==> config.mk <==
export PLATFORM = ihp-sg13g2
export DESIGN_NAME = algo_1r2w_b90_wr_sched
export DESIGN_NICKNAME = d
export VERILOG_FILES = /design/src/rtl/algo_1r2w_b90_wr_sched.sv
export SDC_FILE = /design/constraint.sdc
export NUM_CORES = 1
export LEC_CHECK = 0
export BUFFER_PORTS_ARGS = -buffer_cell sg13g2_buf_2
export CAP_MARGIN = 0
export CORE_AREA = 20 20 224 227
export CTS_CLUSTER_SIZE = 6
export DETAILED_ROUTE_END_ITERATION = 7
export DIE_AREA = 0 0 244 247
export PLACE_DENSITY = 0.7
export SLEW_MARGIN = 20
export SYNTH_ARGS = -nofsm -noshare
export SYNTH_HDL_FRONTEND = slang
export SYNTH_SLANG_ARGS = --single-unit
==> constraint.sdc <==
create_clock -name clk -period 5.55 [get_ports clk]
set_input_delay 0.2775 -clock clk [delete_from_list [all_inputs] [get_ports clk]]
set_output_delay 0.2775 -clock clk [all_outputs]
set_load 0.05 [all_outputs]
==> src/rtl/algo_1r2w_b90_wr_sched.sv <==
// Write-port scheduler for the 1R2W memory: round-robin grants up to two writers per cycle,
// keeps same-address writes out of the same cycle and registers the memory write ports.
module algo_1r2w_b90_wr_sched #(
    parameter int WIDTH   = 32,
    parameter int BITADDR = 13,
    parameter int NUMREQ  = 4,
    parameter int BITREQ  = 2
) (
    input  logic                      clk,
    input  logic                      rst,
    input  logic                      mem_ready,
    input  logic [NUMREQ-1:0]         req_vld,
    input  logic [NUMREQ*BITADDR-1:0] req_adr,
    input  logic [NUMREQ*WIDTH-1:0]   req_din,
    output logic [NUMREQ-1:0]         req_rdy,
    output logic [1:0]                write,
    output logic [2*BITADDR-1:0]      wr_adr,
    output logic [2*WIDTH-1:0]        din,
    output logic [15:0]               coll_cnt
);

    logic [BITADDR-1:0] reqAdrArr [NUMREQ];
    logic [WIDTH-1:0]   reqDinArr [NUMREQ];

    genvar gi;
    generate
        for (gi = 0; gi < NUMREQ; gi++) begin : gUnpack
            assign reqAdrArr[gi] = req_adr[gi*BITADDR +: BITADDR];
            assign reqDinArr[gi] = req_din[gi*WIDTH +: WIDTH];
        end
    endgenerate

    logic [BITREQ-1:0]  rrPtr;
    logic               found0;
    logic               found1;
    logic               deferHit;
    logic [BITREQ-1:0]  slot0Idx;
    logic [BITREQ-1:0]  slot1Idx;
    logic [BITADDR-1:0] slot0Adr;
    logic [BITREQ-1:0]  lastIdx;
    logic [BITREQ-1:0]  ptrNext;

    // Scan from rrPtr with wrap; the deferral flag is only raised while port 1 is still free,
    // since after that a requester is skipped for lack of a port, not for its address.
    always_comb begin
        int                scanIdx;
        logic [BITREQ-1:0] idx;
        found0   = 1'b0;
        found1   = 1'b0;
        deferHit = 1'b0;
        slot0Idx = '0;
        slot1Idx = '0;
        slot0Adr = '0;
        scanIdx  = 0;
        idx      = '0;
        for (int k = 0; k < NUMREQ; k++) begin
            scanIdx = int'(rrPtr) + k;
            if (scanIdx >= NUMREQ) begin
                scanIdx = scanIdx - NUMREQ;
            end
            idx = BITREQ'(scanIdx);
            if (mem_ready && req_vld[idx]) begin
                if (!found0) begin
                    found0   = 1'b1;
                    slot0Idx = idx;
                    slot0Adr = reqAdrArr[idx];
                end else if (!found1) begin
                    if (reqAdrArr[idx] != slot0Adr) begin
                        found1   = 1'b1;
                        slot1Idx = idx;
                    end else begin
                        deferHit = 1'b1;
                    end
                end
            end
        end
    end

    always_comb begin
        req_rdy = '0;
        if (!rst) begin
            if (found0) begin
                req_rdy[slot0Idx] = 1'b1;
            end
            if (found1) begin
                req_rdy[slot1Idx] = 1'b1;
            end
        end
    end

    always_comb begin
        lastIdx = found1 ? slot1Idx : slot0Idx;
        ptrNext = (lastIdx == BITREQ'(NUMREQ - 1)) ? '0 : lastIdx + 1'b1;
    end

    // Ungranted port address/data registers keep their old contents; write alone qualifies them.
    always_ff @(posedge clk or posedge rst) begin
        if (rst) begin
            rrPtr    <= '0;
            write    <= '0;
            wr_adr   <= '0;
            din      <= '0;
            coll_cnt <= '0;
        end else begin
            write <= {found1, found0};
            if (found0) begin
                wr_adr[0 +: BITADDR] <= reqAdrArr[slot0Idx];
                din[0 +: WIDTH]      <= reqDinArr[slot0Idx];
                rrPtr                <= ptrNext;
            end
            if (found1) begin
                wr_adr[BITADDR +: BITADDR] <= reqAdrArr[slot1Idx];
                din[WIDTH +: WIDTH]        <= reqDinArr[slot1Idx];
            end
            if (deferHit && coll_cnt != 16'hFFFF) begin
                coll_cnt <= coll_cnt + 16'd1;
            end
        end
    end

endmodule

==> summary.txt, run 1 <==
Route
  • WL final: 50910 µm
  • Vias per cell: 6.989
  • Drt pass-1 iters: 5
  • Routed len/inst: 36.16 µm
  • 1st-iter DRT viols: 612
  • DR vias: 9841
  • Antenna Nets Post-Route: 0
  • DRC: 0

Critical path
  • Crit path cell chain: buf_1 -> buf_1 -> buf_1 -> buf_1 -> buf_1 -> mux2_1 -> mux2_1 -> nor2b_1 -> a221oi_1 -> xnor2_1 -> nor2_1 -> and4_1 -> a221oi_1 -> o21ai_1 -> buf_1 -> and2_1 -> o21ai_1 -> and2_1 -> buf_2
  • Worst path slowest cell: o21ai_1
  • Critical path's most frequent cell: buf_1
  • Setup crit end kind: output port
  • Nature of the critical path startpoint: flip-flop
  • Critical Path RT: 5.27 ns
  • Worst path arrival time: 3.97 ns
  • CP max stage delay: 0.39 ns
  • Worst-path fanout max: 8
  • Setup Crit Path Kind: flip-flop to output port

Floorplan
  • Tap cells: 0
  • Core area: 41540 µm²
  • Die H: 247 µm
  • # IOs: 299
  • Die ar.: 60270 µm²
  • Rows: 54
  • Initial core utilization: 44.53%
  • Die X: 244 µm

Power and ir drop
  • Sw Pwr: 2434 µW
  • Pint: 3808 µW
  • Switch share: 38.99%
  • Maximum vdd drop: 3.844 mV
  • Tot Pwr: 6243 µW
  • Flop pwr share: 27.1%
  • P per Cell Area: 291.6 nW/µm²
  • Comb pwr share: 62.1%
  • Leakage: 1.396 µW
  • Clock Power Share: 10.8%

Cells and area
  • Area grow syn2layout: 15.75%
  • Area of the multi-input gates: 11260 µm²
  • FF+latch area: 5389 µm²
  • Nets@finish: 1595
  • Fraction of layout cells with a size suffix above 1: 24.01%
  • # fillers: 2360
  • Antenna cells: 0

Clock tree
  • Root buffer cell: buf_8
  • CTS Hold Bufs: 0
  • Clk pin slew, worst setup/hold paths: 0.03 ns
  • Resized Gates After CTS: 0
  • CTS Buffer Depth: 2
  • Clock Latency Late Sink: 0.32 ns
  • CTS tree: done
  • Setup Buffers After CTS: 0
  • # clock sinks: 110
  • TritonCTS Buffers: 17
  • H-tree depth: 4

STA
  • Setup Skew: 0.02664 ns
  • Worst-Margin Slew: 0.4866 ns
  • Slew Limit Fails: 0
  • Max-slew headroom: 80.59%
  • Max Fclk: 0.2353 GHz
  • Crit share post-route: 76.59%
  • Final setup fails: 0
  • Final setup TNS: 0 ns
  • Max-fanout violation count: 1
  • Setup ws final: 1.299 ns
  • Min Tclk post-route: 4.251 ns
  • Fin. Hold Viols: 0
  • RSZ-0062 raised after global routing: no

Yosys
  • Post-Synthesis Cells: 1062
  • Sequential share of the synthesized area: 29.13%
  • Leading register cell type out of synthesis: dfrbpq_1
  • Syn avg cell area: 17.42 µm²
  • Syn_nets: 1249
  • Post-synth top area cell: dfrbpq_1
  • Yosys warning total: 1
  • Area contributors post-synth: dfrbpq_1, mux4_1, mux2_1, a221oi_1, nor2b_1
  • Cell variety after synth: 39
  • Post-synth top cells: dfrbpq_1, nor2b_1, a221oi_1, nor2_1, mux2_1
  • Synthesized area: 18500 µm²
  • Synthesized flop and latch total: 110
  • Top cell type's share of synthesized area: 29.13%
  • Top-count cell post-synth: dfrbpq_1

Global routing
  • Total global routing overflow: 0
  • First-pass GRT wire length: 75310 µm
  • Total track usage: 10.85%
  • Antenna violations before repair: 0
  • Vias in the first global route: 10220
  • Largest net degree at the start of global routing: 17

Run status
  • Failing checks: fanout limit
  • Status: complete, but fails checks

Place
  • GPL Wtd Cong: 0.5788
  • DP HPWL: 41840 µm
  • IO Port Bufs: 298
  • DP Worst Slack: 1.553 ns

Hold path
  • Worst min path class: input port to flip-flop

Job
  • Max-cap viol count: 0
-- worst max-delay path, delay by kind of cell, from the launching register on --
family          cells  cell delay (ns)
simple gates        5             0.64
flops               1             0.26
mux                 2             0.36
compound gates      4             0.75
xor+xnor            1             0.12
buf+inv             7             1.51
-- area by class of cell --
type | instances | share of cell area [%]
clock buffer | 17 | 3.500
clock inverter | 2 | 0.05084
inverter | 37 | 0.9491
multi-input combinational | 793 | 52.59
sequential | 110 | 25.17
timing repair buffer | 449 | 17.74
-- flip-flops by register name (all words and copies together), names as in the netlist --
name and cells:
coll_cnt 16, din 64, rrPtr 2, wr_adr 26, write 2
-- worst paths after layout --
path	slack, ns	startpoint	cells after the start	end
worst min register to register	0.29	coll_cnt[11]	1	coll_cnt[11]
worst max register to register	1.42	rrPtr[0]	22	din[40]
min in group asynchronous	0.41	rst	3	din[49]
worst min-delay path	0.21	req_din[17]	3	din[49]
max in group asynchronous	4.29	rst	6	wr_adr[8]
worst max-delay path	1.30	rrPtr[0]	19	req_rdy[3]
-- cells in the final DEF (no fill, tap or decap), types with 6 or more instances in the layout --
master / n
nand2b_1: 19
and2_1: 13
o21ai_1: 30
mux4_1: 82
a21oi_1: 19
a221oi_1: 105
or2_1: 10
dfrbpq_1: 110
xor2_1: 15
inv_1: 38
xnor2_1: 24
and3_1: 9
nand4_1: 9
nor3_2: 15
nor2_1: 92
buf_1: 151
buf_16: 16
buf_2: 298
nor3_1: 47
nand3b_1: 7
a21o_1: 9
mux2_1: 85
nor4_1: 6
nor2b_1: 107
nand3_1: 19
a22oi_1: 23
nand2_1: 31
-- routing by layer --
layer   GRT usage, %  wire [µm]
Metal4        0.1361       1455
Metal2         25.30      24850
Metal3         18.55      24590
Metal5             0         15
-- logic make-up after synthesis --
family,Yosys count,synth area share (%)
buffers and inverters,159,9.996
AND/OR/NAND/NOR,399,19.79
flip-flops,110,29.13
XOR/XNOR,39,3.060
AO/OA/AOI/OAI,187,12.69
multiplexers,168,25.34
-- metrics by stage --
stage	hold WS [ns]	util (%)	std cells	area (µm²)
finish	0.2092	51.54	1408	21410
global route	0.1311	51.54	1408	21410
CTS	0.1848	51.54	1408	21410
detailed placement	0.2867	49.71	1389	20650
global placement	0.2796	49.71	1389	20650
floorplan	0.4136	-	1062	18500
-- power groups by stage --
stage	logic, µW	registers (µW)	clock network (µW)
6_report	3870	1690	676
5_1_grt	4120	1720	720
4_1_cts	3870	1700	687
3_5_place_dp	3850	1700	0
3_3_place_gp	3820	1700	0
2_1_floorplan	2660	2210	0
(Power assumes the default switching activity.)
==> run 2, diff against run 1 <==
--- a/config.mk
+++ b/config.mk
@@ -5,13 +5,14 @@
 export SDC_FILE = /design/constraint.sdc
 export NUM_CORES = 1
 export LEC_CHECK = 0
+export ABC_AREA = 1
 export BUFFER_PORTS_ARGS = -buffer_cell sg13g2_buf_2
 export CAP_MARGIN = 0
 export CORE_AREA = 20 20 224 227
 export CTS_CLUSTER_SIZE = 6
 export DETAILED_ROUTE_END_ITERATION = 7
 export DIE_AREA = 0 0 244 247
-export PLACE_DENSITY = 0.7
+export PLACE_DENSITY = 0.73
 export SLEW_MARGIN = 20
 export SYNTH_ARGS = -nofsm -noshare
 export SYNTH_HDL_FRONTEND = slang
==> constraint.sdc (replaced) <==
create_clock -name clk -period 3.7 [get_ports clk]
set_input_delay 0.185 -clock clk [delete_from_list [all_inputs] [get_ports clk]]
set_output_delay 0.185 -clock clk [all_outputs]
set_load 0.05 [all_outputs]
==> summary.txt, run 2 <==
Critical path
  • Setup crit end kind: output port
  • Critical Path RT: 3.51 ns
  • Critical path's most frequent cell: nand2_1
  • Crit path cell chain: inv_1 -> nand3_1 -> nor2b_2 -> buf_1 -> nand2_1 -> xnor2_1 -> nor2_1 -> nand2_1 -> nor2_1 -> nand2_1 -> nand2_2 -> nand4_1 -> nand2_1 -> nand2_1 -> nand2_2 -> buf_1 -> buf_2 -> a21oi_1 -> nor2_1 -> buf_2
  • Setup Crit Path Kind: flip-flop to output port
  • CP delay by family, top: simple AND/OR/NAND/NOR gates
  • Worst path slowest cell: nor2b_2
  • Worst-path fanout max: 8
  • Worst path arrival time: 3.27 ns
  • Nature of the critical path startpoint: flip-flop
  • Buffers and inverters on the worst path: 5
  • CP max stage delay: 0.31 ns

Route
  • Drt pass-1 iters: 5
  • WL final: 57960 µm
  • WL Metal4: 4683 µm
  • Routed len/inst: 30.54 µm
  • 1st-iter DRT viols: 807
  • Vias per cell: 6.270
  • Metal3 WL: 26780 µm
  • WL Metal2: 26480 µm
  • DR vias: 11900
  • DRC: 0
  • Antenna Nets Post-Route: 0

Floorplan
  • Die X: 244 µm
  • Rows: 54
  • Core area: 41540 µm²
  • # IOs: 299
  • Initial core utilization: 44.21%
  • Tap cells: 0
  • Die ar.: 60270 µm²
  • Die H: 247 µm

STA
  • Min Tclk post-route: 3.454 ns
  • Slew Limit Fails: 0
  • Final setup fails: 0
  • Worst-Margin Slew: 0.5136 ns
  • Max-fanout violation count: 1
  • Setup Skew: 0.009887 ns
  • Crit share post-route: 93.36%
  • RSZ-0062 raised after global routing: no
  • Fin. Hold Viols: 0
  • Max Fclk: 0.2895 GHz
  • Max-slew headroom: 79.52%
  • Final setup TNS: 0 ns

Global routing
  • GR Layer Usage Metal4: 1.110%
  • Vias in the first global route: 11580
  • Total track usage: 12.31%
  • Metal2 GRT Util: 28.67%
  • GR peak layer: Metal2
  • First-pass GRT wire length: 84190 µm
  • Largest net degree at the start of global routing: 17
  • Antenna violations before repair: 0
  • Total global routing overflow: 0
  • Metal3 Resource Use GR: 20.31%

Yosys
  • Post-synth top area cell: dfrbpq_1
  • Syn_nets: 1694
  • Synthesized flop and latch total: 110
  • Sequential share of the synthesized area: 29.34%
  • Post-Synthesis Cells: 1507
  • Syn avg cell area: 12.19 µm²
  • Yosys warning total: 1
  • Cell variety after synth: 34
  • Top cell type's share of synthesized area: 29.34%
  • Synthesized area: 18370 µm²
  • Post-synth top cells: nand2_1, nand3_1, inv_1, dfrbpq_1, nor2_1
  • Area contributors post-synth: dfrbpq_1, nand3_1, nand2_1, a21oi_1, nor2b_1
  • Leading register cell type out of synthesis: dfrbpq_1
  • Top-count cell post-synth: nand2_1

Clock tree
  • CTS Buffer Depth: 2
  • Root buffer cell: buf_8
  • # clock sinks: 110
  • TritonCTS Buffers: 17
  • H-tree depth: 4
  • CTS tree: done
  • Clk pin slew, worst setup/hold paths: 0.03 ns
  • Clock Latency Late Sink: 0.30 ns

Cells and area
  • Nets@finish: 2085
  • Fraction of layout cells with a size suffix above 1: 23.13%
  • Most common cell after layout, fill and taps aside: buf_2
  • Most frequent cells in the layout: buf_2, nand2_1, nand3_1
  • Core Util, Final: 52.38%
  • Max FFs per register: 64
  • Area grow syn2layout: 18.46%
  • Antenna cells: 0
  • Most flops, register: din
  • Largest regs: din (64), wr_adr (26), coll_cnt (16)

Place
  • GPL Wtd Cong: 0.5586
  • IO Port Bufs: 298
  • DP HPWL: 49100 µm

Run status
  • Status: complete, but fails checks
  • Failing checks: fanout limit

Hold path
  • Worst min path class: input port to flip-flop

Job
  • Max-cap viol count: 0
run 2: cell count changes after synthesis, sizes merged, moves of 30 or more:
cell	change
mux4	-82
o21ai	+30
a221oi	-77
mux2	-83
a22oi	+39
inv	+91
nand2b	+52
a21oi	+88
nand2	+263
nand3	+186
run 2: cell families after synthesis:
group / after synthesis / synth area share (%)
compound gates: 265 / 15.19
xor+xnor: 43 / 3.399
buf+inv: 236 / 11.85
flops: 110 / 29.34
mux: 3 / 0.2964
simple gates: 850 / 39.92
run 2: metrics by stage:
stage	cells	hold slack, ns	instance area (µm²)	setup WS (ns)
after floorplan	1507	0.3377	18370	1.296
after global placement	1878	0.2786	20980	0.4478
after detailed placement	1879	0.2862	20990	0.2774
after CTS	1898	0.08654	21750	0.04258
after global routing	1898	0.08595	21760	0.0002214
final	1898	0.1165	21760	0.2455
run 2: worst paths after layout:
kind / endpoint / cells past startpoint / slack, ns / start
worst max-delay path: req_rdy[2] / 20 / 0.25 / rrPtr[1]
worst min-delay path: din[30] / 3 / 0.12 / req_din[94]
worst max register to register: din[48] / 22 / 0.42 / rrPtr[1]
worst min register to register: coll_cnt[3] / 1 / 0.29 / coll_cnt[3]
max in group asynchronous: rrPtr[1] / 5 / 2.62 / rst
min in group asynchronous: din[57] / 2 / 0.22 / rst
run 2: worst min-delay path, stage by stage:
cell     delay (ns)
buf_2          0.07
a21oi_1        0.08
a22oi_1        0.05
run 2: routing by layer:
layer | up-vias | part of all wire [%]
Metal2 | 5485 | 46
Metal1 | 5849 | -
Metal4 | 4 | 8.1
Metal5 | - | 0.031
Metal3 | 563 | 46
run 2: timing repair:
action,CTS,global route
hold buffers,0,0
gates resized for setup,0,6
endpoints found under the setup margin,0,16
setup buffers,0,0
run 2: area by class of cell:
type | count | area, µm²
clock inverters | 2 | 10.89
clock buffers | 17 | 749.3
fillers | 2578 | 19780
multi-input cells | 1161 | 10800
inverters | 128 | 725.8
flip-flops and latches | 110 | 5391
repair buffers | 480 | 4079
Power of run 2 is left out: the tool's default activity adds up to more than one toggle a clock period on the data nets, which glitch-free logic cannot reach.
==> run 3, diff against run 2 <==
--- a/config.mk
+++ b/config.mk
@@ -6,9 +6,10 @@
 export NUM_CORES = 1
 export LEC_CHECK = 0
 export ABC_AREA = 1
-export BUFFER_PORTS_ARGS = -buffer_cell sg13g2_buf_2
+export BUFFER_PORTS_ARGS = -buffer_cell sg13g2_buf_4
 export CAP_MARGIN = 0
 export CORE_AREA = 20 20 224 227
+export CTS_BUF_LIST = sg13g2_buf_16
 export CTS_CLUSTER_SIZE = 6
 export DETAILED_ROUTE_END_ITERATION = 7
 export DIE_AREA = 0 0 244 247
==> constraint.sdc (replaced) <==
create_clock -name clk -period 3 [get_ports clk]
set_input_delay 0.15 -clock clk [delete_from_list [all_inputs] [get_ports clk]]
set_output_delay 0.15 -clock clk [all_outputs]
set_load 0.05 [all_outputs]
==> summary.txt, run 3 (same netlist as run 2, synthesis figures left out) <==
Floorplan
  • Die X: 244 µm
  • Initial core utilization: 44.21%
  • Die ar.: 60270 µm²
  • Die H: 247 µm
  • Rows: 54
  • # IOs: 299
  • Core area: 41540 µm²
  • Tap cells: 0

Route
  • DR vias: 12100
  • DRC: 0
  • 1st-iter DRT viols: 938
  • Vias per cell: 6.251
  • Antenna Nets Post-Route: 0
  • WL final: 58700 µm
  • Routed len/inst: 30.32 µm
  • Drt pass-1 iters: 5

STA
  • Max-fanout violation count: 1
  • Setup ws final: 0.1318 ns
  • Worst-Margin Slew: 0.4129 ns
  • Final setup fails: 0
  • Min Tclk post-route: 2.868 ns
  • Crit share post-route: 95.61%
  • Setup Skew: 0.006759 ns
  • Fin. Hold Viols: 0
  • Max Fclk: 0.3487 GHz
  • RSZ-0062 raised after global routing: yes
  • Slew Limit Fails: 0
  • Max-slew headroom: 83.53%

Cells and area
  • Antenna cells: 0
  • Final Instance Count excl. Fillers: 1936
  • Nets@finish: 2123
  • Fraction of layout cells with a size suffix above 1: 26.24%
  • Most common cell after layout, fill and taps aside: buf_4
  • Most frequent cells in the layout: buf_4, nand2_1, nand3_1
  • Cell area after layout: 24090 µm²
  • Largest regs: din (64), wr_adr (26), coll_cnt (16)
  • Max FFs per register: 64
  • Area grow syn2layout: 31.17%
  • # fillers: 2381
  • Most flops, register: din

Global routing
  • Vias in the first global route: 11900
  • Total global routing overflow: 0
  • Largest net degree at the start of global routing: 17
  • Antenna violations before repair: 0
  • First-pass GRT wire length: 87130 µm
  • Total track usage: 12.71%

Clock tree
  • TritonCTS Buffers: 17
  • # clock sinks: 110
  • CTS Buffer Depth: 2
  • H-tree depth: 4
  • CTS tree: done
  • Clk pin slew, worst setup/hold paths: 0.03 ns
  • Clock Latency Late Sink: 0.22 ns
  • Root buffer cell: buf_16

Critical path
  • Nature of the critical path startpoint: flip-flop
  • Worst R2R Path Depth: 24
  • Critical Path RT: 2.85 ns
  • Reg2reg start: rrPtr[0]
  • Worst-path fanout max: 8
  • Worst R2R End: wr_adr[21]
  • Setup crit end kind: output port
  • Setup Crit Path Kind: flip-flop to output port
  • Flop-to-flop setup slack: 0.17 ns
  • Worst path arrival time: 2.72 ns
  • Critical Path Start: rrPtr[0]
  • Worst Setup EP: req_rdy[1]

Place
  • IO Port Bufs: 298
  • DP HPWL: 50110 µm
  • Placed Area: 22930 µm²
  • Cells after DPL: 1893
  • DP Worst Slack: -0.08402 ns
  • GPL Wtd Cong: 0.5679

Run status
  • Failing checks: fanout limit
  • Status: complete, but fails checks

Job
  • Max-cap viol count: 0

Hold path
  • Worst Hold Path Cells: 3
  • Worst min path class: input port to flip-flop
run 3: cell types whose count changed in the layout (fill, tap and decap cells not counted), sizes merged:
cell  previous run  this run
buf            497       535
run 3: what timing repair did:
item / in CTS / in global routing
hold buffers: 0 / 0
gates resized for setup: 5 / 43
hold endpoints to repair: 0 / 0
pin swaps: 2 / 12
setup buffers: 2 / 22
setup endpoints to repair: 15 / 54
run 3: cell type report:
class                           count  area (µm²)  area share [%]
Clock buffer                       17       771.1           3.201
Inverter                          128       727.6           3.020
Timing Repair Buffer              518        6347           26.34
Sequential cell                   110        5392           22.38
Clock inverter                      2       10.89         0.04519
Multi-Input combinational cell   1161       10840           45.01
run 3: per-layer routing:
layer	vias up	wire length (µm)	global-route usage, %
Metal1	5929	-	-
Metal3	622	27070	20.98
Metal5	-	292	0.08741
Metal2	5530	26560	29.41
Metal4	21	4772	1.196
run 3: metrics by stage:
stage | utilization, % | hold slack [ns] | TNS (ns)
finish | 57.99 | 0.1624 | 0
global placement | 55.19 | 0.2843 | 0
global route | 57.99 | 0.1403 | -0.05398
detailed placement | 55.19 | 0.2872 | -0.4275
floorplan | - | 0.3027 | 0
CTS | 57.15 | 0.1293 | 0
run 3: how the worst min path moves through the flow:
stage	from	end	slack, ns
after floorplan	req_din[64]	din[0]	0.30
after global placement	coll_cnt[10]	coll_cnt[10]	0.28
after detailed placement	coll_cnt[14]	coll_cnt[14]	0.29
after CTS	req_din[26]	din[26]	0.13
after global routing	req_din[26]	din[26]	0.14
final	req_din[94]	din[30]	0.16
run 3: worst max-delay path, stage by stage, from the launching register on:
cell	delay [ns]
dfrbpq_2	0.26
xor2_1	0.20
buf_1	0.17
buf_2	0.16
nand2_1	0.07
o21ai_1	0.08
nand3_1	0.15
nand2_1	0.11
inv_1	0.06
nand2_1	0.04
nand2b_1	0.06
nand2_1	0.06
nor2b_1	0.14
nand2_2	0.08
nor2_2	0.10
nor2_1	0.08
a21oi_1	0.11
nor2_2	0.07
buf_8	0.09
nor2_2	0.10
buf_8	0.11
nor2_1	0.04
nor2_2	0.07
buf_8	0.10
Power of run 3 is left out for the same reason.
